===== config.mk =====
export PLATFORM = ihp-sg13g2
export DESIGN_NAME = glb_bus_scheduler
export DESIGN_NICKNAME = d
export VERILOG_FILES = /design/src/rtl/glb_bus_scheduler.sv
export SDC_FILE = /design/constraint.sdc
export NUM_CORES = 1
export LEC_CHECK = 0
export ABC_AREA = 1
export BUFFER_PORTS_ARGS = -buffer_cell sg13g2_buf_2
export CAP_MARGIN = 20
export CORE_AREA = 25 25 262 265
export DETAILED_ROUTE_END_ITERATION = 8
export DIE_AREA = 0 0 287 290
export HOLD_SLACK_MARGIN = 0.15
export PLACE_DENSITY_LB_ADDON = 0.05
export SYNTH_ARGS = -nofsm -noshare
export SYNTH_HDL_FRONTEND = slang
export SYNTH_SLANG_ARGS = --single-unit

===== constraint.sdc =====
create_clock -name clk -period 3.75 [get_ports clk]
set_clock_uncertainty 0.05 [all_clocks]
set_input_delay 0.75 -clock clk [delete_from_list [all_inputs] [get_ports clk]]
set_output_delay 0.75 -clock clk [all_outputs]
set_load 0.02 [all_outputs]

===== src/rtl/glb_bus_scheduler.sv =====
// Transfer scheduler: stages tagged upstream words in a FIFO and broadcasts them to the
// multicaster bus, counting a configured number of words per transfer.
module glb_bus_scheduler #(
  parameter int unsigned DATA_WIDTH = 16,
  parameter int unsigned NUM_COL    = 4,
  parameter int unsigned ID_WIDTH   = 4,
  parameter int unsigned FIFO_DEPTH = 8,
  parameter int unsigned LEN_WIDTH  = 16
) (
  input  logic                          clk,
  input  logic                          rstn,
  input  logic                          cfg_start,
  input  logic [LEN_WIDTH-1:0]          cfg_len,
  output logic                          busy,
  output logic                          done,
  input  logic                          in_valid,
  output logic                          in_ready,
  input  logic [DATA_WIDTH-1:0]         in_data,
  input  logic [ID_WIDTH-1:0]           in_row_id,
  input  logic [ID_WIDTH-1:0]           in_col_id,
  output logic                          bus_valid,
  input  logic                          bus_ready,
  output logic [DATA_WIDTH-1:0]         bus_data,
  output logic [ID_WIDTH-1:0]           bus_row_id,
  output logic [ID_WIDTH-1:0]           bus_col_id,
  output logic [$clog2(FIFO_DEPTH):0]   fifo_count
);

  localparam int unsigned AW = $clog2(FIFO_DEPTH);
  localparam int unsigned CW = AW + 1;
  localparam int unsigned EW = DATA_WIDTH + 2 * ID_WIDTH;

  // Column IDs are passed through untouched; NUM_COL only has to be a sane value.
  if (NUM_COL == 0 || FIFO_DEPTH < 2 || (FIFO_DEPTH & (FIFO_DEPTH - 1)) != 0) begin : g_bad_param
    $error("glb_bus_scheduler: illegal NUM_COL or FIFO_DEPTH");
  end

  typedef enum logic [1:0] {StIdle, StStream, StDone} state_e;

  state_e               state_q;
  logic [LEN_WIDTH-1:0] len_q;
  logic [LEN_WIDTH-1:0] accepted_q;
  logic [LEN_WIDTH-1:0] sent_q;
  logic [AW-1:0]        wptr_q;
  logic [AW-1:0]        rptr_q;
  logic [CW-1:0]        count_q;
  logic [EW-1:0]        mem_q [FIFO_DEPTH];

  logic          fifo_full;
  logic          push;
  logic          pop;
  logic          last_pop;
  logic [EW-1:0] head;

  // in_ready depends only on registered state, never on bus_ready.
  assign fifo_full = (count_q == CW'(FIFO_DEPTH));
  assign in_ready  = (state_q == StStream) && !fifo_full && (accepted_q < len_q);
  assign push      = in_valid && in_ready;
  assign bus_valid = (count_q != '0);
  assign pop       = bus_valid && bus_ready;
  assign last_pop  = pop && (state_q == StStream) && ((sent_q + LEN_WIDTH'(1)) == len_q);

  // Payload reads as zero whenever nothing is staged, so a flushed FIFO shows a clean bus.
  assign head = mem_q[rptr_q];
  assign {bus_data, bus_row_id, bus_col_id} = bus_valid ? head : '0;

  assign busy       = (state_q != StIdle);
  assign done       = (state_q == StDone);
  assign fifo_count = count_q;

  always_ff @(posedge clk or negedge rstn) begin
    if (!rstn) begin
      state_q    <= StIdle;
      len_q      <= '0;
      accepted_q <= '0;
      sent_q     <= '0;
    end else begin
      case (state_q)
        StIdle: begin
          if (cfg_start) begin
            len_q      <= cfg_len;
            accepted_q <= '0;
            sent_q     <= '0;
            state_q    <= (cfg_len != '0) ? StStream : StDone;
          end
        end
        StStream: begin
          if (push) accepted_q <= accepted_q + LEN_WIDTH'(1);
          if (pop) sent_q <= sent_q + LEN_WIDTH'(1);
          if (last_pop) state_q <= StDone;
        end
        StDone: begin
          state_q <= StIdle;
        end
        default: begin
          state_q <= StIdle;
        end
      endcase
    end
  end

  always_ff @(posedge clk or negedge rstn) begin
    if (!rstn) begin
      wptr_q  <= '0;
      rptr_q  <= '0;
      count_q <= '0;
    end else begin
      if (push) wptr_q <= wptr_q + AW'(1);
      if (pop) rptr_q <= rptr_q + AW'(1);
      case ({push, pop})
        2'b10:   count_q <= count_q + CW'(1);
        2'b01:   count_q <= count_q - CW'(1);
        default: count_q <= count_q;
      endcase
    end
  end

  // Storage needs no reset: entries are only visible once counted.
  always_ff @(posedge clk) begin
    if (push) mem_q[wptr_q] <= {in_data, in_row_id, in_col_id};
  end

  a_no_push_when_full: assert property (@(posedge clk) disable iff (!rstn) !(push && fifo_full));
  a_count_bound: assert property (@(posedge clk) disable iff (!rstn) count_q <= CW'(FIFO_DEPTH));

endmodule


* Word-level counts from Yosys, hierarchy flattened
Memories as Yosys holds them, arrays and structs flattened. Index checks and enable logic that the tools add are counted.
Storage, ports and cells: word-level logic and storage cells 55, bits of input ports 45, output and inout port bits 32, memories kept 1, bits in latches 0, memory bits (read-only) 0, flip-flop bits (word level) 60, bits in writable memories 192
Operators by class: divide/modulo/power cells 0, eq/ne operators 10, multiply operators 0, add/subtract/negate cells 6, bitwise gates (word level) 0, multiplexer cells 13, shifts and indexed selects 0, order comparisons 1, reduce and logical (&&, ||, !) cells 17
Memories:
- mem_q | depth 8, bits a word 24, read ports 1, clocked after memory_dff 0, write ports 1, line 47 | logic [EW-1:0] mem_q [FIFO_DEPTH];
Operator list (number):
- $pmux 16 s2 | 2
- $mux 16 | 3
- $add 16x1->16 const B | 2
- $mux 24 | 1
- $eq 16x16->1 | 1
- $lt 16x16->1 | 1
- $reduce_bool 16->1 | 1
- $ne 2x2->1 const B | 4
- $pmux 4 s2 | 1
- $add 3x1->3 const B | 2
- $logic_and 1x1->1 | 6
- $mux 2 | 3
- $reduce_and 3->1 | 2
- $reduce_bool 2->1 | 3
- $add 4x1->4 const B | 1
- $eq 2x1->1 const B | 2
- $eq 2x2->1 const B | 2
- $eq 4x4->1 const B | 1
- $pmux 2 s2 | 1
- $reduce_and 2->1 | 2
- $reduce_bool 4->1 | 1
- $sub 4x1->4 const B | 1
- $logic_not 2->1 | 1
- $mux 1 | 2
- $logic_not 1->1 | 1

* Depth between registers and ports, before layout
Gate-level depths: netlist of run 1.
depth in word-level cells 7, mapped depth 23, mapped depth without buffers 23

* Least setup slack after synthesis of run 1
OpenSTA, ideal clock, no wires.
path type reg-to-reg, start reg sent_q[0], end reg state_q[0], slack 1.864 ns, library setup time 0.119 ns, cell stages (with the launch flop) 16, required time 3.581 ns, data arrival time 1.717 ns, path buffers 2, path through dfrbpq_1 > buf_16 > nand3_1 > nor2_2 > nand4_1 > nand3b_1 > buf_4 > inv_4 > nand4_1 > nand3b_1 > nor2_2 > xnor2_1 > xnor2_1 > nand3_1 > nand2_1 > nand2_2
Between the ends: longest elaborated chain between the ends 5
RTL lines:
- from (decl) | line 43 | logic [LEN_WIDTH-1:0] sent_q;
- from (signal assigned) | line 89 | if (pop) sent_q <= sent_q + LEN_WIDTH'(1);
- $add 16x1->16 | line 61 | assign last_pop = pop && (state_q == StStream) && ((sent_q + LEN_WIDTH'(1)) == len_q);
- $eq 16x16->1 | line 61
- $logic_and 1x1->1 | line 61
- $ne 2x2->1 (no line)
- $reduce_and 2->1 (no line)
- to (signal assigned) | line 73 | state_q <= StIdle;
- to (signal assigned) | line 84 | state_q <= (cfg_len != '0) ? StStream : StDone;
- to (signal assigned) | line 90 | if (last_pop) state_q <= StDone;
- to (decl) | line 40 | state_e state_q;
Every way passes these cells. A chain may end at the register's enable or synchronous reset.

* Final worst setup path of run 1
start reg rptr_q[1], end out bus_data[10]
Between the ends: longest elaborated chain between the ends 2
RTL lines:
- from (decl) | line 45 | logic [AW-1:0] rptr_q;
- from (signal assigned) | line 109 | if (pop) rptr_q <= rptr_q + AW'(1);
- $mem_v2 8x24
- $mux 24 | line 65 | assign {bus_data, bus_row_id, bus_col_id} = bus_valid ? head : '0;
- to (decl) | line 23 | output logic [DATA_WIDTH-1:0] bus_data,
Every way passes these cells.

==> run metrics, run 1 <==
die width=around 290 µm; setup TNS=0 ns; CP Data Arrival Time=2.08 ns; Iteration-0 DRC Markers=433; max-slew violation count=0; hold crit path type=reg2reg; post-DP HPWL=between 30000 and 40000 µm; status=finished, final reports clean; routed vias=roughly 9800; CTS-repair resized insts=0; proportion of layout cells with a drive suffix above 1=0.0775; number of max-cap violations=0; post-synth top area share=0.556; CTS Hold Buffers Added=0; largest net degree at the start of global routing=9; CP startpoint=rptr_q[1]$_DFFE_PN0P_; antenna violations before repair=0; I/O Pins=77; CTS sink count=~250; Metal4 wire length=366 µm; Tightest Pin Transition=approximately 0.54 ns; Final Hold Fails=0; Tmin final=~2.9 ns; ANT cells=0; Syn Inst Count=~1400; Root Buffer=buf_8; Peak Freq=approximately 0.35 GHz; Core Area=0.0562 mm²; Post-synth top flop=dfrbpq_1; Area contributors post-synth=dfrbpq_1 56%, o21ai_1 9.0%, nand2_1 8.8%; Post-CTS Setup Bufs=0; Synth warnings=1; total gr overflow=0; synth-to-layout area growth=17.2%; Initial Utilization=0.395; Clk pin slew, worst setup/hold paths=roughly 0.03 ns; Leakage=slightly above 2 µW; DR WL/cell=between 20 and 30 µm; Metal3 wire len=~21000 µm; Mean Syn Cell Area=~16 µm²; Post-Layout Cell Count=approximately 1700; mapped cell area=between 0.02 and 0.025 mm²; vias in the first global route=about 10000; CTS Buffer Depth=3; TritonCTS clock tree=done; area leader, netlist=dfrbpq_1; Seq/Total Area, Yosys=0.556; FF-to-FF Start=state_q[0]$_DFFE_PN0P_; Slew headroom=0.783; H-tree levels=3; max-fanout violation count=0; top post-synthesis cells by count=268 x nand2_1, 252 x dfrbpq_1, 220 x o21ai_1; HP Start=mem_q[5][12]$_DFFE_PP_; Critical Path RT=about 3 ns; first-pass GRT wire length=~69000 µm; Die Area=between 0.08 and 0.09 mm²; number of I/O port buffers=76; Inst Count DP=roughly 1700; num rows=63; most common cell in the synthesized netlist=nand2_1; latest clock arrival within the worst-skew pair=0.29 ns; final antenna-violating net count=0; # Taps=0; Setup CP Type=reg2out; vias per cell=around 5.7; RSZ-0062 raised after global routing=no; cell area power density=between 400 and 500 mW/mm²; Netlist cell types=29; Peak VDD IR=approximately 7 mV; Crit Path Max Fanout=8; GPL Wtd Cong=between 0.5 and 0.6; DR DRC count=0; Final period util=0.768; Routed WL=roughly 45000 µm; Setup violations, final=0; Die Ht=between 200 and 300 µm; Layout Nets=1776; post-synthesis register bit count=252; WHS=between 0.2 and 0.25 ns; router iterations before antenna repair=4; All-Layer GR Usage=0.0704; Worst setup EP type=output port; DRT Metal2 WL=approximately 23000 µm; CTS Buf Count=slightly above 40; type of origin of the critical path=flop
-- layer usage --
layer	GRT usage	part of all wire
Metal5	0	0.000045
Metal3	0.123	0.47
Metal2	0.161	0.52
Metal4	0	0.0082
-- per-stage QoR --
step / area (µm²) / worst slack [ns] / total power [µW] / utilization
CTS: 26000 / 0.829 / 10700 / 0.463
floorplan: 23600 / 1.86 / 7470 / -
global placement: 24400 / 1.09 / 8470 / 0.433
detailed placement: 24400 / 0.992 / 8500 / 0.433
global route: 26000 / 0.641 / 11300 / 0.463
finish: 26000 / 0.871 / 10600 / 0.463
-- kinds of logic (layout without fill, tap and decap cells) --
logic type	after synthesis	count (layout)	share of synthesized area
AO/OA/AOI/OAI	321	321	0.135
XOR/XNOR	32	32	0.0209
buffers and inverters	182	319	0.0556
flip-flops	252	252	0.556
multiplexers	2	2	0.00163
other	1	192	0.000327
AND/OR/NAND/NOR	612	612	0.231
-- sequential cells by signal, indices dropped and copies added, names as in the netlist --
signal,flops
state_q,2
accepted_q,16
wptr_q,3
rptr_q,3
fifo_count,4
sent_q,16
mem_q,192
len_q,16
-- layout make-up --
class / instances / area [µm²]
Clock buffer: 41 / 1660
Multi-Input combinational cell: 967 / 8610
Clock inverter: 1 / 10.9
Fill cell: 3381 / 30200
Sequential cell: 252 / 12300
Inverter: 88 / 488
Timing Repair Buffer: 189 / 1510
Tie cell: 192 / 1390
-- power breakdown --
part	internal, µW	switching, µW	total, µW
clock network	1420	791	2210
logic	1150	1750	2900
registers	5140	390	5530
-- final timing paths --
| path | end | slack [ns] | cells past startpoint |
|---|---|---|---|
| worst max-delay path | bus_data[10] | 0.87 | 8 |
| worst min-delay path | mem_q[5][12]$_DFFE_PP_ | 0.23 | 2 |
| worst max register to register | mem_q[3][14]$_DFFE_PP_ | 0.99 | 12 |
| worst min register to register | mem_q[5][12]$_DFFE_PP_ | 0.23 | 2 |
| max in group asynchronous | sent_q[1]$_DFFE_PN0P_ | 2.22 | 4 |
| min in group asynchronous | accepted_q[13]$_DFFE_PN0P_ | 0.65 | 1 |
-- cells in the final DEF (no fill, tap or decap) --
cell | netlist | routed
xnor2_1 | 24 | 24
buf_1 | 82 | 112
buf_16 | 1 | 32
nand4_1 | 8 | 8
tiehi | 1 | 192
dfrbpq_1 | 252 | 252
inv_1 | 85 | 85
and3_1 | 24 | 24
o21ai_1 | 220 | 220
buf_8 | 0 | 9
nor2b_1 | 7 | 7
nor2_2 | 9 | 9
mux2_1 | 2 | 2
nand2_2 | 3 | 3
a21oi_1 | 60 | 60
buf_2 | 10 | 77
nand3_1 | 124 | 124
nor3_1 | 4 | 4
inv_4 | 1 | 2
and2_1 | 2 | 2
nand2_1 | 268 | 268
xor2_1 | 8 | 8
nand2b_1 | 104 | 104
nor4_1 | 5 | 5
a22oi_1 | 39 | 39
nand3b_1 | 4 | 4
a21o_1 | 2 | 2
inv_2 | 2 | 2
nor2_1 | 50 | 50
-- worst max-delay path, cell delays in order (launching register included) --
cell,delay (ns)
dfrbpq_1,0.19
inv_1,0.15
nor2_1,0.47
buf_1,0.30
buf_1,0.21
a22oi_1,0.11
nand3_1,0.06
and3_1,0.17
buf_2,0.12
(Power assumes the default switching activity.)
==> run 2, diff against run 1 <==
Clock period 3.75 ns to 2.35 ns, I/O delays scaled along.
==> run metrics, run 2 (synthesized netlist as in run 1, its figures left out) <==
Internal=12400 µW (+60%); DR WL/cell=25.8 µm (-0.32%); Peak VDD IR=8.85 mV (+24%); Final Power=17100 µW (+60%); Initial Utilization=0.395 (unchanged); CP startpoint=sent_q[0]$_DFFE_PN0P_; type of origin of the critical path=flop; CP Data Arrival Time=2.25 ns (+0.17 ns); Critical Path RT=2.48 ns (-0.47 ns); antenna violations before repair=0 (unchanged); ANT cells=0 (unchanged); GPL Wtd Cong=0.509 (-1.7%); Clk pin slew, worst setup/hold paths=0.03 ns (about the same); All-Layer GR Usage=0.0713 (+0.000925); Root Buffer=buf_8; cell family with most CP delay=simple AND/OR/NAND/NOR gates; cell area power density=647 mW/mm² (+58%); setup TNS=0 ns (unchanged); Leakage=1.98 µW (-1.5%); Tmin final=roughly 2.1 ns; status=finished, final reports clean; Core Area=0.0562 mm² (unchanged); switch share=0.276 (about the same); TritonCTS clock tree=done; vias in the first global route=10200 (+1.8%); Final Hold Fails=0 (unchanged); Slew headroom=0.875 (+0.0924); first-pass GRT wire length=69400 µm (+0.68%); CP Buf/Inv Count=2 (-2); sw power=4710 µW (+60%); Worst setup EP type=flop; register with the most flip-flops=mem_q; router iterations before antenna repair=4 (unchanged); Tightest Pin Transition=0.313 ns (-0.232 ns); number of I/O port buffers=76 (unchanged); Routed WL=45600 µm (+1.6%); hold crit path type=reg2reg; Final period util=0.904; Slowest Stage Delay on Critical Path=0.24 ns (-0.23 ns); number of max-cap violations=0 (unchanged); FF-to-FF Start=sent_q[0]$_DFFE_PN0P_; CTS Buf Count=41 (unchanged); Setup CP Type=reg2reg; H-tree levels=3 (unchanged); combinational share of power=0.276 (+0.004); I/O Pins=77 (unchanged); Crit Path Max Fanout=6 (-2); Die Ht=290 µm (unchanged); vias per cell=5.61 (-1.4%); Metal3 wire len=21600 µm (+1.6%); Clk pwr share=0.207 (about the same); routed vias=9895 (+0.53%); Die Area=0.0832 mm² (unchanged); post-DP HPWL=34300 µm (+1.5%); slowest CP cell=dfrbpq_1; Place WS=0.180 ns (-0.811 ns); DR DRC count=0 (unchanged); final antenna-violating net count=0 (unchanged); Peak Freq=about 0.47 GHz; CTS sink count=252 (unchanged); HP Start=mem_q[1][15]$_DFFE_PP_; CTS Buffer Depth=3 (unchanged); commonest non-fill, non-tap cell in the layout=nand2_1; total gr overflow=0 (unchanged); Layout Nets=1810 (+1.9%); # Taps=0 (unchanged); Setup violations, final=0 (unchanged); latest clock arrival within the worst-skew pair=0.29 ns (about the same); Largest register FFs=192 (unchanged); max-slew violation count=0 (unchanged); die width=287 µm (unchanged); fin worst setup slack=0.226 ns (-0.645 ns); proportion of layout cells with a drive suffix above 1=0.0890 (+0.0115); Metal4 wire length=339 µm (-7.4%); num rows=63 (unchanged); Iteration-0 DRC Markers=329 (-24%); DRT Metal2 WL=23700 µm (+1.8%); commonest cells after routing, fill and taps aside=268 x nand2_1, 252 x dfrbpq_1, 220 x o21ai_1; synth-to-layout area growth=18.8%; max-fanout violation count=0 (unchanged); CP Cell Sequence=nand3_1, nor2_2, nand4_1, nand3b_1, buf_4, inv_4, nand4_1, nand3b_1, nor2_2, xnor2_1, xnor2_1, nand3_1, nand2_1, nand2_2; share of power burned in registers=0.517 (-0.003); largest net degree at the start of global routing=9 (unchanged); RSZ-0062 raised after global routing=no
[run 2: changes by cell type in the layout (fill, tap and decap cells not counted)]
cell / previous run / this run
nor2_1: 50 / 49
nor2_2: 9 / 10
buf_4: 0 / 11
buf_2: 77 / 88
buf_1: 112 / 124
[run 2: per-stage QoR]
stage               cell area [µm²]  hold slack, ns  instances   util
finish                        26400           0.235       1764  0.469
global route                  26400           0.246       1764  0.469
CTS                           26300           0.237       1760  0.468
detailed placement            24700           0.229       1718  0.438
global placement              24700           0.225       1718  0.438
floorplan                     23600           0.216       1593      -
[run 2: cell type report]
cell class              count  area [µm²]
clock buffers              41        1660
fillers                  3409       29900
flip-flops and latches    252       12300
tie cells                 192        1390
repair buffers            223        1860
multi-input cells         967        8620
clock inverters             1        10.9
inverters                  88         488
[run 2: path summary, 6_finish.rpt]
path	end	slack (ns)	cells after the start
max	state_q[0]$_DFFE_PN0P_	0.23	14
min	mem_q[1][15]$_DFFE_PP_	0.23	2
max reg2reg	state_q[0]$_DFFE_PN0P_	0.23	14
min reg2reg	mem_q[1][15]$_DFFE_PP_	0.23	2
max in group asynchronous	fifo_count[2]$_DFFE_PN0P_	1.34	3
min in group asynchronous	len_q[11]$_DFFE_PN0P_	0.34	1
[run 2: metal layers]
layer,up-vias,track usage,part of all wire
Metal3,65,0.125,0.47
Metal4,0,0.000204,0.0074
Metal5,-,0,0
Metal1,5397,-,-
Metal2,4433,0.163,0.52
[run 2: power groups by stage]
stage	combinational [µW]	sequential, µW	clock, µW
floorplan	3260	8650	0
global placement	4750	8870	0
detailed placement	4770	8880	0
CTS	4800	8840	3590
global route	5370	8970	3740
finish	4710	8820	3530
[run 2: worst reg2reg max path, delay by kind of cell, from the launching register on]
kind	cells	stage delay [ns]
buffers and inverters	2	0.13
and+or+nand+nor	10	1.36
xor gates and xnor gates	2	0.26
DFF	1	0.24
[run 2: timing repair]
item | CTS | global route
resized for setup | 0 | 1
setup buffers | 0 | 4
hold buffers | 0 | 0
endpoints found under the setup margin | 0 | 13
hold endpoints to repair | 0 | 0
==> run 3, diff against run 2 <==
Settings changed: BUFFER_PORTS_ARGS -buffer_cell sg13g2_buf_2 to -buffer_cell sg13g2_buf_4.
==> run metrics, run 3 (synthesized netlist as in run 1, its figures left out) <==
status=finished, final reports clean; Setup violations, final=0 (unchanged); I/O Pins=77 (unchanged); max-slew violation count=0 (unchanged); Slowest Stage Delay on Critical Path=0.20 ns (-0.04 ns); CTS Buf Count=41 (unchanged); register with the most flip-flops=mem_q; Critical Path RT=1.83 ns (-0.65 ns); vias per cell=5.64 (+0.53%); Leakage=1.98 µW (-0.18%); CTS sink count=252 (unchanged); max-fanout violation count=0 (unchanged); CP Data Arrival Time=1.66 ns (-0.59 ns); Root Buffer=buf_8; router iterations before antenna repair=4 (unchanged); Iteration-0 DRC Markers=357 (+8.5%); All-Layer GR Usage=0.0705 (-0.000845); Routed WL=44900 µm (-1.5%); Metal3 wire len=21300 µm (-1.1%); GPL Wtd Cong=0.508 (-0.14%); DR DRC count=0 (unchanged); Initial Utilization=0.395 (unchanged); Reg area=0.0123 mm² (unchanged); post-DP HPWL=33700 µm (-1.8%); Metal4 wire length=220 µm (-35%); latest clock arrival within the worst-skew pair=0.30 ns (about the same); Setup CP Type=reg2out; Die Ht=290 µm (unchanged); Final period util=0.926 (+0.0225); cell area power density=648 mW/mm² (about the same); commonest non-fill, non-tap cell in the layout=nand2_1; WHS=0.232 ns (-0.00288 ns); vias in the first global route=10300 (+0.52%); Clk pin slew, worst setup/hold paths=0.02 ns (about the same); # Taps=0 (unchanged); CP Cell Sequence=inv_1, buf_2, buf_2, buf_1, nand3_1, nand3_1, and3_1, buf_4; Peak Freq=0.459 GHz (-2.4%); synth-to-layout area growth=20.3%; commonest cells after routing, fill and taps aside=268 x nand2_1, 252 x dfrbpq_1, 220 x o21ai_1; CTS Buffer Depth=3 (unchanged); Largest register FFs=192 (unchanged); Tightest Pin Transition=0.285 ns (-0.0279 ns); Peak VDD IR=12.8 mV (+45%); CTS Hold Buffers Added=0 (unchanged); Layout Nets=1805 (-0.28%); Tmin final=2.18 ns (+0.0530 ns); TritonCTS clock tree=done; antenna violations before repair=0 (unchanged); die width=287 µm (unchanged); Worst setup EP type=output port; largest net degree at the start of global routing=9 (unchanged); hold crit path type=reg2reg; Crit Path Max Fanout=8 (+2); slowest CP cell=buf_2; ANT cells=0 (unchanged); type of origin of the critical path=flop; RSZ-0062 raised after global routing=no; number of max-cap violations=0 (unchanged); Slew headroom=0.886 (+0.0111); multi-input logic area=0.00862 mm² (about the same); first-pass GRT wire length=69200 µm (-0.26%); Fill cells=3360 (-1.4%); Post-CTS Setup Bufs=0 (unchanged); routed vias=9919 (+0.24%); Core Area=0.0562 mm² (unchanged); Die Area=0.0832 mm² (unchanged); proportion of layout cells with a drive suffix above 1=0.0864 (-0.00259); final antenna-violating net count=0 (unchanged); DR WL/cell=25.5 µm (-1.2%); Final Power=17300 µW (+1.4%); Final Hold Fails=0 (unchanged); H-tree levels=3 (unchanged); CTS-repair resized insts=1 (+1); DRT Metal2 WL=23400 µm (-1.4%); setup TNS=0 ns (unchanged); total gr overflow=0 (unchanged); num rows=63 (unchanged); number of I/O port buffers=76 (unchanged)
==> run 3: metrics by stage <==
step	cells	setup WS [ns]	area (µm²)	utilization
after CTS	1759	0.0435	26700	0.475
after global placement	1717	0.248	25000	0.445
after floorplan	1593	0.464	23600	-
after global routing	1759	0.00640	26700	0.475
after detailed placement	1717	0.183	25000	0.445
final	1759	0.173	26700	0.475
==> run 3: path summary, 6_finish.rpt <==
| path | depth (start not counted) | start | to | slack [ns] |
|---|---|---|---|---|
| max | 8 | rptr_q[1]$_DFFE_PN0P_ | bus_data[7] | 0.17 |
| min | 2 | mem_q[5][20]$_DFFE_PP_ | mem_q[5][20]$_DFFE_PP_ | 0.23 |
| max reg2reg | 13 | sent_q[0]$_DFFE_PN0P_ | state_q[0]$_DFFE_PN0P_ | 0.20 |
| min reg2reg | 2 | mem_q[5][20]$_DFFE_PP_ | mem_q[5][20]$_DFFE_PP_ | 0.23 |
| max in group asynchronous | 3 | rstn | wptr_q[0]$_DFFE_PN0P_ | 1.41 |
| min in group asynchronous | 1 | rstn | len_q[9]$_DFFE_PN0P_ | 0.32 |
==> run 3: worst max-delay path, delay by kind of cell, from the launching register on <==
kind                   cells  cell delay, ns
and+or+nand+nor            3            0.33
buffers and inverters      5            0.84
DFF                        1            0.18
==> run 3: where the power goes <==
group | internal, µW | switching, µW
Clock | 2260 | 1260
Sequential | 8200 | 606
Combinational | 2120 | 2840
==> run 3: area by class of cell <==
class | count | area share
tie | 192 | 0.0522
clock inverter | 1 | 0.000408
multi-input combinational | 967 | 0.323
inverter | 88 | 0.0183
clock buffer | 41 | 0.0623
sequential | 252 | 0.462
timing repair buffer | 218 | 0.0820
==> run 3: per-layer routing <==
layer	track usage	vias up	share of wire
Metal3	0.123	55	0.47
Metal1	-	5385	-
Metal2	0.162	4479	0.52
Metal5	0	-	0
Metal4	0	0	0.0049
